--- src/rtl/safe_level_fsm_if.sv ---
// Command/status bundle between the user command source and safe_level_fsm.
//   user_input   : command code, qualified by in_valid
//   in_valid     : command qualifier
//   out          : current level (0 while locked)
//   locked       : high while the FSM is in its timed lockout
//   err_pulse    : one-cycle pulse per rejected or saturated command
//   illegal_flag : sticky indication that an illegal state encoding was seen
// master = command source, slave = the FSM.
interface safe_level_fsm_if #(
   parameter int IN_W = 3,
   parameter int ST_W = 3
);
   logic [IN_W-1:0] user_input;
   logic            in_valid;
   logic [ST_W-1:0] out;
   logic            locked;
   logic            err_pulse;
   logic            illegal_flag;

   modport master (
      output user_input, in_valid,
      input  out, locked, err_pulse, illegal_flag
   );

   modport slave (
      input  user_input, in_valid,
      output out, locked, err_pulse, illegal_flag
   );
endinterface

--- src/rtl/safe_level_fsm.sv ---
// Level-stepping FSM with saturating boundaries, consecutive-error counter,
// timed lockout and illegal-encoding recovery. All outputs are registered.
// Ports:
//   clk : clock, rising edge
//   rst : asynchronous reset, active-high
//   bus : safe_level_fsm_if.slave (user_input, in_valid in; out, locked,
//         err_pulse, illegal_flag out)
//
// state      | meaning
// -----------+--------------------------------------------------------------
// LEVELk (k) | legal level k, 0 <= k < NUM_LEVELS; steps on UP/DOWN/CLR
// LOCK (all1)| lockout after MAX_ERR consecutive errors; LOCK_CYCLES cycles
// other      | illegal encoding; recovers to LEVEL0 and sets illegal_flag
module safe_level_fsm #(
   parameter int IN_W        = 3,
   parameter int ST_W        = 3,
   parameter int NUM_LEVELS  = 7,
   parameter int MAX_ERR     = 3,
   parameter int LOCK_CYCLES = 8
) (
   input logic              clk,
   input logic              rst,
   safe_level_fsm_if.slave  bus
);

   localparam int ERR_W = $clog2(MAX_ERR + 1);
   localparam int LCK_W = (LOCK_CYCLES > 1) ? $clog2(LOCK_CYCLES) : 1;

   typedef enum logic [ST_W-1:0] {
      LEVEL0 = {ST_W{1'b0}},
      LOCK   = {ST_W{1'b1}}
   } state_t;

   localparam logic [ST_W-1:0]  NUM_L     = ST_W'(NUM_LEVELS);
   localparam logic [ST_W-1:0]  TOP_LEVEL = ST_W'(NUM_LEVELS - 1);
   localparam logic [ERR_W-1:0] ERR_MAX   = ERR_W'(MAX_ERR);
   localparam logic [LCK_W-1:0] LOCK_LOAD = LCK_W'(LOCK_CYCLES - 1);

   localparam logic [IN_W-1:0] CMD_HOLD = IN_W'(0);
   localparam logic [IN_W-1:0] CMD_UP   = IN_W'(1);
   localparam logic [IN_W-1:0] CMD_DOWN = IN_W'(2);
   localparam logic [IN_W-1:0] CMD_CLR  = IN_W'(3);

   logic [ST_W-1:0]  state_q, state_d;
   logic [ERR_W-1:0] err_q, err_d, err_inc;
   logic [LCK_W-1:0] lock_q, lock_d;
   logic             illegal_q, illegal_d;
   logic             pulse_d, err_event;
   logic             is_level, is_lock;

   logic [ST_W-1:0]  out_q;
   logic             locked_q, pulse_q;

   assign is_level = (state_q < NUM_L);
   assign is_lock  = (state_q == LOCK);
   assign err_inc  = (err_q == ERR_MAX) ? err_q : err_q + 1'b1;

   always_comb begin
      state_d   = state_q;
      err_d     = err_q;
      lock_d    = lock_q;
      illegal_d = illegal_q;
      pulse_d   = 1'b0;
      err_event = 1'b0;

      unique case ({is_lock, is_level})
         2'b01: begin
            if (bus.in_valid) begin
               case (bus.user_input)
                  CMD_HOLD: ;
                  CMD_UP: begin
                     if (state_q != TOP_LEVEL) begin
                        state_d = state_q + 1'b1;
                        err_d   = '0;
                     end else begin
                        err_event = 1'b1;
                     end
                  end
                  CMD_DOWN: begin
                     if (state_q != LEVEL0) begin
                        state_d = state_q - 1'b1;
                        err_d   = '0;
                     end else begin
                        err_event = 1'b1;
                     end
                  end
                  CMD_CLR: begin
                     state_d = LEVEL0;
                     err_d   = '0;
                  end
                  default: err_event = 1'b1;
               endcase

               if (err_event) begin
                  pulse_d = 1'b1;
                  err_d   = err_inc;
                  // Reaching the limit enters LOCK on this same edge.
                  if (err_inc == ERR_MAX) begin
                     state_d = LOCK;
                     lock_d  = LOCK_LOAD;
                  end
               end
            end
         end
         2'b10: begin
            // Timer runs regardless of commands; exit after the zero cycle.
            if (lock_q == '0) begin
               state_d = LEVEL0;
               err_d   = '0;
            end else begin
               lock_d = lock_q - 1'b1;
            end
         end
         default: begin
            state_d   = LEVEL0;
            err_d     = '0;
            lock_d    = '0;
            illegal_d = 1'b1;
         end
      endcase
   end

   always_ff @(posedge clk or posedge rst) begin
      if (rst) begin
         state_q   <= LEVEL0;
         err_q     <= '0;
         lock_q    <= '0;
         illegal_q <= 1'b0;
         out_q     <= '0;
         locked_q  <= 1'b0;
         pulse_q   <= 1'b0;
      end else begin
         state_q   <= state_d;
         err_q     <= err_d;
         lock_q    <= lock_d;
         illegal_q <= illegal_d;
         out_q     <= (state_d == LOCK) ? '0 : state_d;
         locked_q  <= (state_d == LOCK);
         pulse_q   <= pulse_d;
      end
   end

   assign bus.out          = out_q;
   assign bus.locked       = locked_q;
   assign bus.err_pulse    = pulse_q;
   assign bus.illegal_flag = illegal_q;

endmodule

--- src/flat_wrapper.sv ---
// flat-port wrapper written by rule: the top's interface ports become plain ports
module safe_level_fsm_flat 
#(
   parameter int IN_W        = 3,
   parameter int ST_W        = 3,
   parameter int NUM_LEVELS  = 7,
   parameter int MAX_ERR     = 3,
   parameter int LOCK_CYCLES = 8
)
  (clk, rst, bus_user_input, bus_in_valid, bus_out, bus_locked, bus_err_pulse, bus_illegal_flag);
  safe_level_fsm_if #(.IN_W(IN_W), .ST_W(ST_W)) bus_i ();
  input logic clk;
  input logic rst;
  input wire logic [$bits(bus_i.user_input)-1:0] bus_user_input;
  input wire logic [$bits(bus_i.in_valid)-1:0] bus_in_valid;
  output wire logic [$bits(bus_i.out)-1:0] bus_out;
  output wire logic [$bits(bus_i.locked)-1:0] bus_locked;
  output wire logic [$bits(bus_i.err_pulse)-1:0] bus_err_pulse;
  output wire logic [$bits(bus_i.illegal_flag)-1:0] bus_illegal_flag;
  assign bus_i.user_input = bus_user_input;
  assign bus_i.in_valid = bus_in_valid;
  assign bus_out = bus_i.out;
  assign bus_locked = bus_i.locked;
  assign bus_err_pulse = bus_i.err_pulse;
  assign bus_illegal_flag = bus_i.illegal_flag;
  safe_level_fsm #(.IN_W(IN_W), .ST_W(ST_W), .NUM_LEVELS(NUM_LEVELS), .MAX_ERR(MAX_ERR), .LOCK_CYCLES(LOCK_CYCLES)) u_core (.clk(clk), .rst(rst), .bus(bus_i));
endmodule
--- config.mk ---
export PLATFORM = asap7
export DESIGN_NAME = safe_level_fsm_flat
export DESIGN_NICKNAME = d
export VERILOG_FILES = /design/src/rtl/safe_level_fsm_if.sv /design/src/rtl/safe_level_fsm.sv /design/src/flat_wrapper.sv
export SDC_FILE = /design/constraint.sdc
export NUM_CORES = 1
export LEC_CHECK = 0
export ABC_AREA = 1
export BUFFER_PORTS_ARGS = -buffer_cell BUFx3_ASAP7_75t_R
export CAP_MARGIN = 5
export CORE_MARGIN = 1.5
export CORE_UTILIZATION = 35
export CORNER = TC
export DETAILED_ROUTE_END_ITERATION = 8
export HOLD_SLACK_MARGIN = 3.0
export PLACE_DENSITY = 0.55
export SYNTH_ARGS = -nofsm -noshare
export SYNTH_HDL_FRONTEND = slang
export SYNTH_SLANG_ARGS = --single-unit
--- constraint.sdc ---
# times in ps, capacitances in fF
create_clock -name clk -period 320 [get_ports clk]
set_input_delay 64 -clock clk [delete_from_list [all_inputs] [get_ports clk]]
set_output_delay 64 -clock clk [all_outputs]
set_load 0.5 [all_outputs]
==> results of run 1 <==
[report_power, final]
| part | switching [mW] | internal, mW |
|---|---|---|
| combinational | 0.0984 | 0.0671 |
| clock | 0.0148 | 0.0127 |
| sequential | 0.0178 | 0.0805 |
| total | 0.131 | 0.160 |
[state kept, by name (all words and copies together), names as in the netlist]
signal,count
u_core.bus.err_pulse,1
u_core.bus.locked,1
u_core.bus.out,3
u_core.err_q,2
u_core.lock_q,3
u_core.state_q,3
[placed cells by master, fill, tap and decap left out]
cell type / count
TIELOx1: 1
AND3x1: 1
AND2x2: 2
TIEHIx1: 13
NOR2x2: 1
AOI21x1: 10
OR3x1: 2
BUFx3: 14
NOR2x1: 12
DFFASRHQNx1: 13
OAI22x1: 1
BUFx2: 4
AOI22x1: 1
INVx1: 14
INVx4: 1
NAND2x2: 2
OAI21x1: 12
NAND2x1: 10
OA21x2: 1
XOR2x2: 1
NAND3x1: 2
AO21x1: 3
[final timing paths]
check	startpoint	slack, ps	cells past startpoint	end
min reg2reg	u_core.lock_q[1]	60	1	u_core.lock_q[1]
max in group asynchronous	rst	255	2	u_core.state_q[2]
max	u_core.state_q[2]	48	7	u_core.lock_q[0]
min	rst	42	2	u_core.lock_q[0]
max reg2reg	u_core.state_q[2]	48	7	u_core.lock_q[0]
min in group clk	bus_in_valid	58	4	u_core.state_q[0]
[cell usage after synthesis]
| cell type | count |
|---|---|
| AND2x2 | 2 |
| AND3x1 | 1 |
| AO21x1 | 3 |
| AOI21x1 | 10 |
| AOI22x1 | 1 |
| BUFx2 | 1 |
| BUFx6f | 3 |
| DFFASRHQNx1 | 13 |
| INVx1 | 14 |
| INVx4 | 1 |
| NAND2x1 | 10 |
| NAND2x2 | 2 |
| NAND3x1 | 2 |
| NOR2x1 | 12 |
| NOR2x2 | 1 |
| OA21x2 | 1 |
| OAI21x1 | 12 |
| OAI22x1 | 1 |
| OR3x1 | 2 |
| TIEHIx1 | 1 |
| TIELOx1 | 1 |
| XOR2x2 | 1 |
[metal layers]
layer,wire length (um),GRT usage [%],vias up
M1,-,-,336
M2,77,7.29,465
M3,87,5.27,31
M4,13,1.96,6
M5,7,0.966,0
M6,0,0,0
M7,0,0,-
[cell families after synthesis]
group	share of synthesized area, %
AND/OR/NAND/NOR	24.5
buffers and inverters	9.51
AO/OA/AOI/OAI	25.3
XOR/XNOR	1.26
other	0.687
flip-flops	38.7
[final cells by class]
| cell class | count | area (um2) | share of cell area [%] |
|---|---|---|---|
| tap | 42 | 1.22 | 7.91 |
| tie | 14 | 0.612 | 3.95 |
| inverter | 15 | 0.700 | 4.52 |
| clock buffer | 4 | 0.292 | 1.88 |
| multi-input combinational | 61 | 6.50 | 42.0 |
| timing repair buffer | 14 | 1.22 | 7.91 |
| sequential | 13 | 4.93 | 31.8 |
==> impl_metrics.json, run 1 <==
{
  "status": "completed",
  "wire_per_inst_um": 1.14,
  "place_ws_ps": 37.0,
  "crit_slowest_cell": "DFFASRHQNx1",
  "core.rowCount": 21,
  "overflow": 0,
  "hold_class": "input port to asynchronous set/reset pin",
  "fillCellCount": 215,
  "drt_pass1_iterations": 3,
  "synthCells": 95,
  "required_ps": 345,
  "vias": 838,
  "cap_violations": 0,
  "yosysTopAreaCellShare_pct": 38.7,
  "cp-end-kind": "register",
  "worst_slew_pin_slew_ps": 106,
  "synth_area_um2": 12.7,
  "final_cells": 163,
  "crit_type": "register to register",
  "ys_seq_area_share_pct": 38.7,
  "grt_pass1_vias": 738,
  "cts_tree": "done",
  "grt_start_max_net_pins": 14,
  "finClkSkew_ps": 3.62,
  "gp_congestion": 0.471,
  "ctsHtreeMaxLevel": 1,
  "hold_viol_final": 0,
  "cellPowerDensity_nw_per_um2": 18800,
  "worstPathMaxFanout": 7,
  "grtUsageTotal_pct": 3.13,
  "drtAntennaViolNets": 0,
  "postLayoutCellArea_um2": 15.5,
  "areaGrowthSynthToFinish_pct": 21.7,
  "cpPeakStageDelay_ps": 72,
  "post-route-util_pct": 45.6,
  "numCtsBuffers": 3,
  "totalWireLength_um": 186,
  "finalCriticalPeriod_ps": 272,
  "timing.final.crit_share_pct": 85.1,
  "die_h_um": 9.03,
  "clk_pin_slew_ps": 24,
  "finalPower_mw": 0.291,
  "cts_sinks": 13,
  "avgSynthCellArea_um2": 0.134,
  "start_util_pct": 37.5,
  "cp_top_family": "compound AO/OA/AOI/OAI gates",
  "first_iter_violations": 15,
  "fin_tns_setup_ps": 0,
  "die_area_um2": 81.5,
  "ctsResizeCount": 0,
  "placedCellCount": 159,
  "yosysUniqueCellTypes": 22,
  "drive_gt1_share_pct": 21.5,
  "diodes": 0,
  "crit_top_cell": "NAND2x2",
  "io_pins": 12,
  "setup_ws_ps": 47.8,
  "cts-root-buf": "BUFx2",
  "cp-start-kind": "register",
  "fin_hold_ws_ps": 41.7,
  "fmax_ghz": 3.67,
  "cp.buffers_inverters": 1,
  "yosysWarnings": 1,
  "leakagePower_nw": 9.22,
  "cts_hold_buf": 0,
  "slew_violations": 0,
  "rsz0062_at_grt": "no",
  "grt_pass1_wl_um": 317,
  "place_hpwl_um": 159,
  "crit_chain": "NOR2x2 -> NAND2x2 -> BUFx3 -> OA21x2 -> AOI21x1 -> OAI21x1 -> NAND2x2",
  "final_net_count": 128,
  "yosysTopAreaCell": "DFFASRHQNx1",
  "cts_buffer_depth": 2,
  "port_buffers": 10,
  "via_per_inst": 5.14,
  "core_um2": 34.0,
  "max_slew_margin_pct": 66.7,
  "cts_setup_buffers": 0,
  "die_x_um": 9.03,
  "synth_area_leaders": "DFFASRHQNx1, OAI21x1, AOI21x1",
  "place_area_um2": 15.2,
  "drcViolationCount": 0,
  "synth-seq-cells": 13,
  "clock_latency_ps": 42,
  "setup_viol": 0,
  "arrival_ps": 297,
  "vdd_drop_max_mv": 3.33
}
Note: power is estimated with default switching activity, not from simulation.
==> run 2: changes to the inputs <==
Clock period 320 ps to 265 ps, I/O delays scaled along.
==> run 2 against run 1 <==
Net effect: non-clock buffer count grew 5; critical path depth grew 1; largest cell class unchanged; via count grew 0.48%; sequential power grew 18%; register-to-register slack lost 33 ps; highest routed layer unchanged.
==> impl_metrics.json, run 2 (synthesis results as in run 1) <==
{
  "max_slew_margin_pct": 65.1,
  "setup_ws_ps": 14.8,
  "leakagePower_nw": 9.90,
  "drive_gt1_share_pct": 24.6,
  "worstPathMaxFanout": 6,
  "layout_common_cells": "BUFx3, INVx1, DFFASRHQNx1, TIEHIx1",
  "slew_violations": 0,
  "crit_slowest_cell": "DFFASRHQNx1",
  "crit_type": "register to register",
  "totalWireLength_um": 204,
  "cp-start-kind": "register",
  "start_util_pct": 37.5,
  "crit_chain": "BUFx3 -> NAND3x1 -> OAI21x1 -> OAI21x1 -> BUFx3 -> AND2x2 -> OAI21x1 -> NAND2x2",
  "areaGrowthSynthToFinish_pct": 25.1,
  "cp_top_family": "flip-flops",
  "ctsHtreeMaxLevel": 1,
  "setup_viol": 0,
  "cpPeakStageDelay_ps": 72,
  "cp.buffers_inverters": 2,
  "drtAntennaViolNets": 0,
  "gp_congestion": 0.484,
  "status": "completed",
  "final_cells": 168,
  "rsz0062_at_grt": "no",
  "numCtsBuffers": 3,
  "required_ps": 291,
  "layout_commonest_cell": "BUFx3",
  "place_ws_ps": 12.8,
  "final_net_count": 133,
  "hold_class": "input port to asynchronous set/reset pin",
  "fin_hold_ws_ps": 31.0,
  "cts_tree": "done",
  "cts_hold_buf": 0,
  "cap_violations": 0,
  "grt_pass1_wl_um": 342,
  "die_x_um": 9.03,
  "diodes": 0,
  "grtUsageTotal_pct": 3.27,
  "cts_setup_buffers": 0,
  "die_h_um": 9.03,
  "hold_viol_final": 0,
  "post-route-util_pct": 46.8,
  "cellPowerDensity_nw_per_um2": 23000,
  "drcViolationCount": 0,
  "fmax_ghz": 4.00,
  "first_iter_violations": 15,
  "cts_buffer_depth": 2,
  "grt_start_max_net_pins": 14,
  "ctsResizeCount": 0,
  "crit_top_cell": "OAI21x1",
  "clk_pin_slew_ps": 24,
  "finalCriticalPeriod_ps": 250,
  "arrival_ps": 276,
  "place_hpwl_um": 169,
  "cts-root-buf": "BUFx2",
  "cp-end-kind": "register",
  "vias": 842,
  "wire_per_inst_um": 1.21,
  "overflow": 0,
  "port_buffers": 10,
  "die_area_um2": 81.5,
  "finClkSkew_ps": 3.49,
  "timing.final.crit_share_pct": 94.4,
  "fillCellCount": 178,
  "fin_tns_setup_ps": 0,
  "vdd_drop_max_mv": 4.54,
  "core_um2": 34.0,
  "placedCellCount": 164,
  "io_pins": 12,
  "core.rowCount": 21,
  "worst_slew_pin_slew_ps": 112,
  "clock_latency_ps": 42,
  "cts_sinks": 13,
  "via_per_inst": 5.01,
  "grt_pass1_vias": 793,
  "drt_pass1_iterations": 2
}
==> run 2: cell type report <==
| class | count | area (um2) | share of cell area (%) |
|---|---|---|---|
| multi-input combinational | 61 | 6.50 | 40.8 |
| sequential | 13 | 4.93 | 31.0 |
| timing repair buffer | 19 | 1.66 | 10.4 |
| tap | 42 | 1.22 | 7.69 |
| inverter | 15 | 0.700 | 4.40 |
| tie | 14 | 0.612 | 3.85 |
| clock buffer | 4 | 0.292 | 1.83 |
==> run 2: per-layer routing <==
metal | wire length (um) | part of all wire (%) | track usage, % | vias up
M3 | 92 | 45 | 6.03 | 33
M4 | 14 | 6.9 | 1.71 | 8
M7 | 0 | 0 | 0 | -
M2 | 89 | 44 | 7.55 | 455
M6 | 0 | 0 | 0 | 0
M5 | 8 | 3.9 | 0.751 | 0
M1 | - | - | - | 346
==> run 2: worst paths after layout <==
kind | startpoint | end | slack [ps] | depth (start not counted)
worst max-delay path | u_core.state_q[1] | u_core.lock_q[0] | 15 | 8
max in group asynchronous | rst | u_core.state_q[1] | 209 | 2
worst max register to register | u_core.state_q[1] | u_core.lock_q[0] | 15 | 8
worst min register to register | u_core.lock_q[1] | u_core.lock_q[1] | 60 | 1
worst min-delay path | rst | u_core.lock_q[1] | 31 | 2
min in group clk | bus_in_valid | u_core.state_q[1] | 46 | 4
==> run 2: stage by stage <==
| stage | area [um2] | total power, mW |
|---|---|---|
| 6_report | 15.9 | 0.366 |
| 5_1_grt | 15.9 | 0.382 |
| 4_1_cts | 15.9 | 0.369 |
| 3_5_place_dp | 15.6 | 0.335 |
| 3_3_place_gp | 15.6 | 0.335 |
| 2_1_floorplan | 13.3 | 0.296 |
==> run 2: power by group <==
part,switching (mW),total (mW),internal [mW]
Clock,0.0185,0.0338,0.0153
Sequential,0.0189,0.116,0.0972
Combinational,0.125,0.216,0.0901
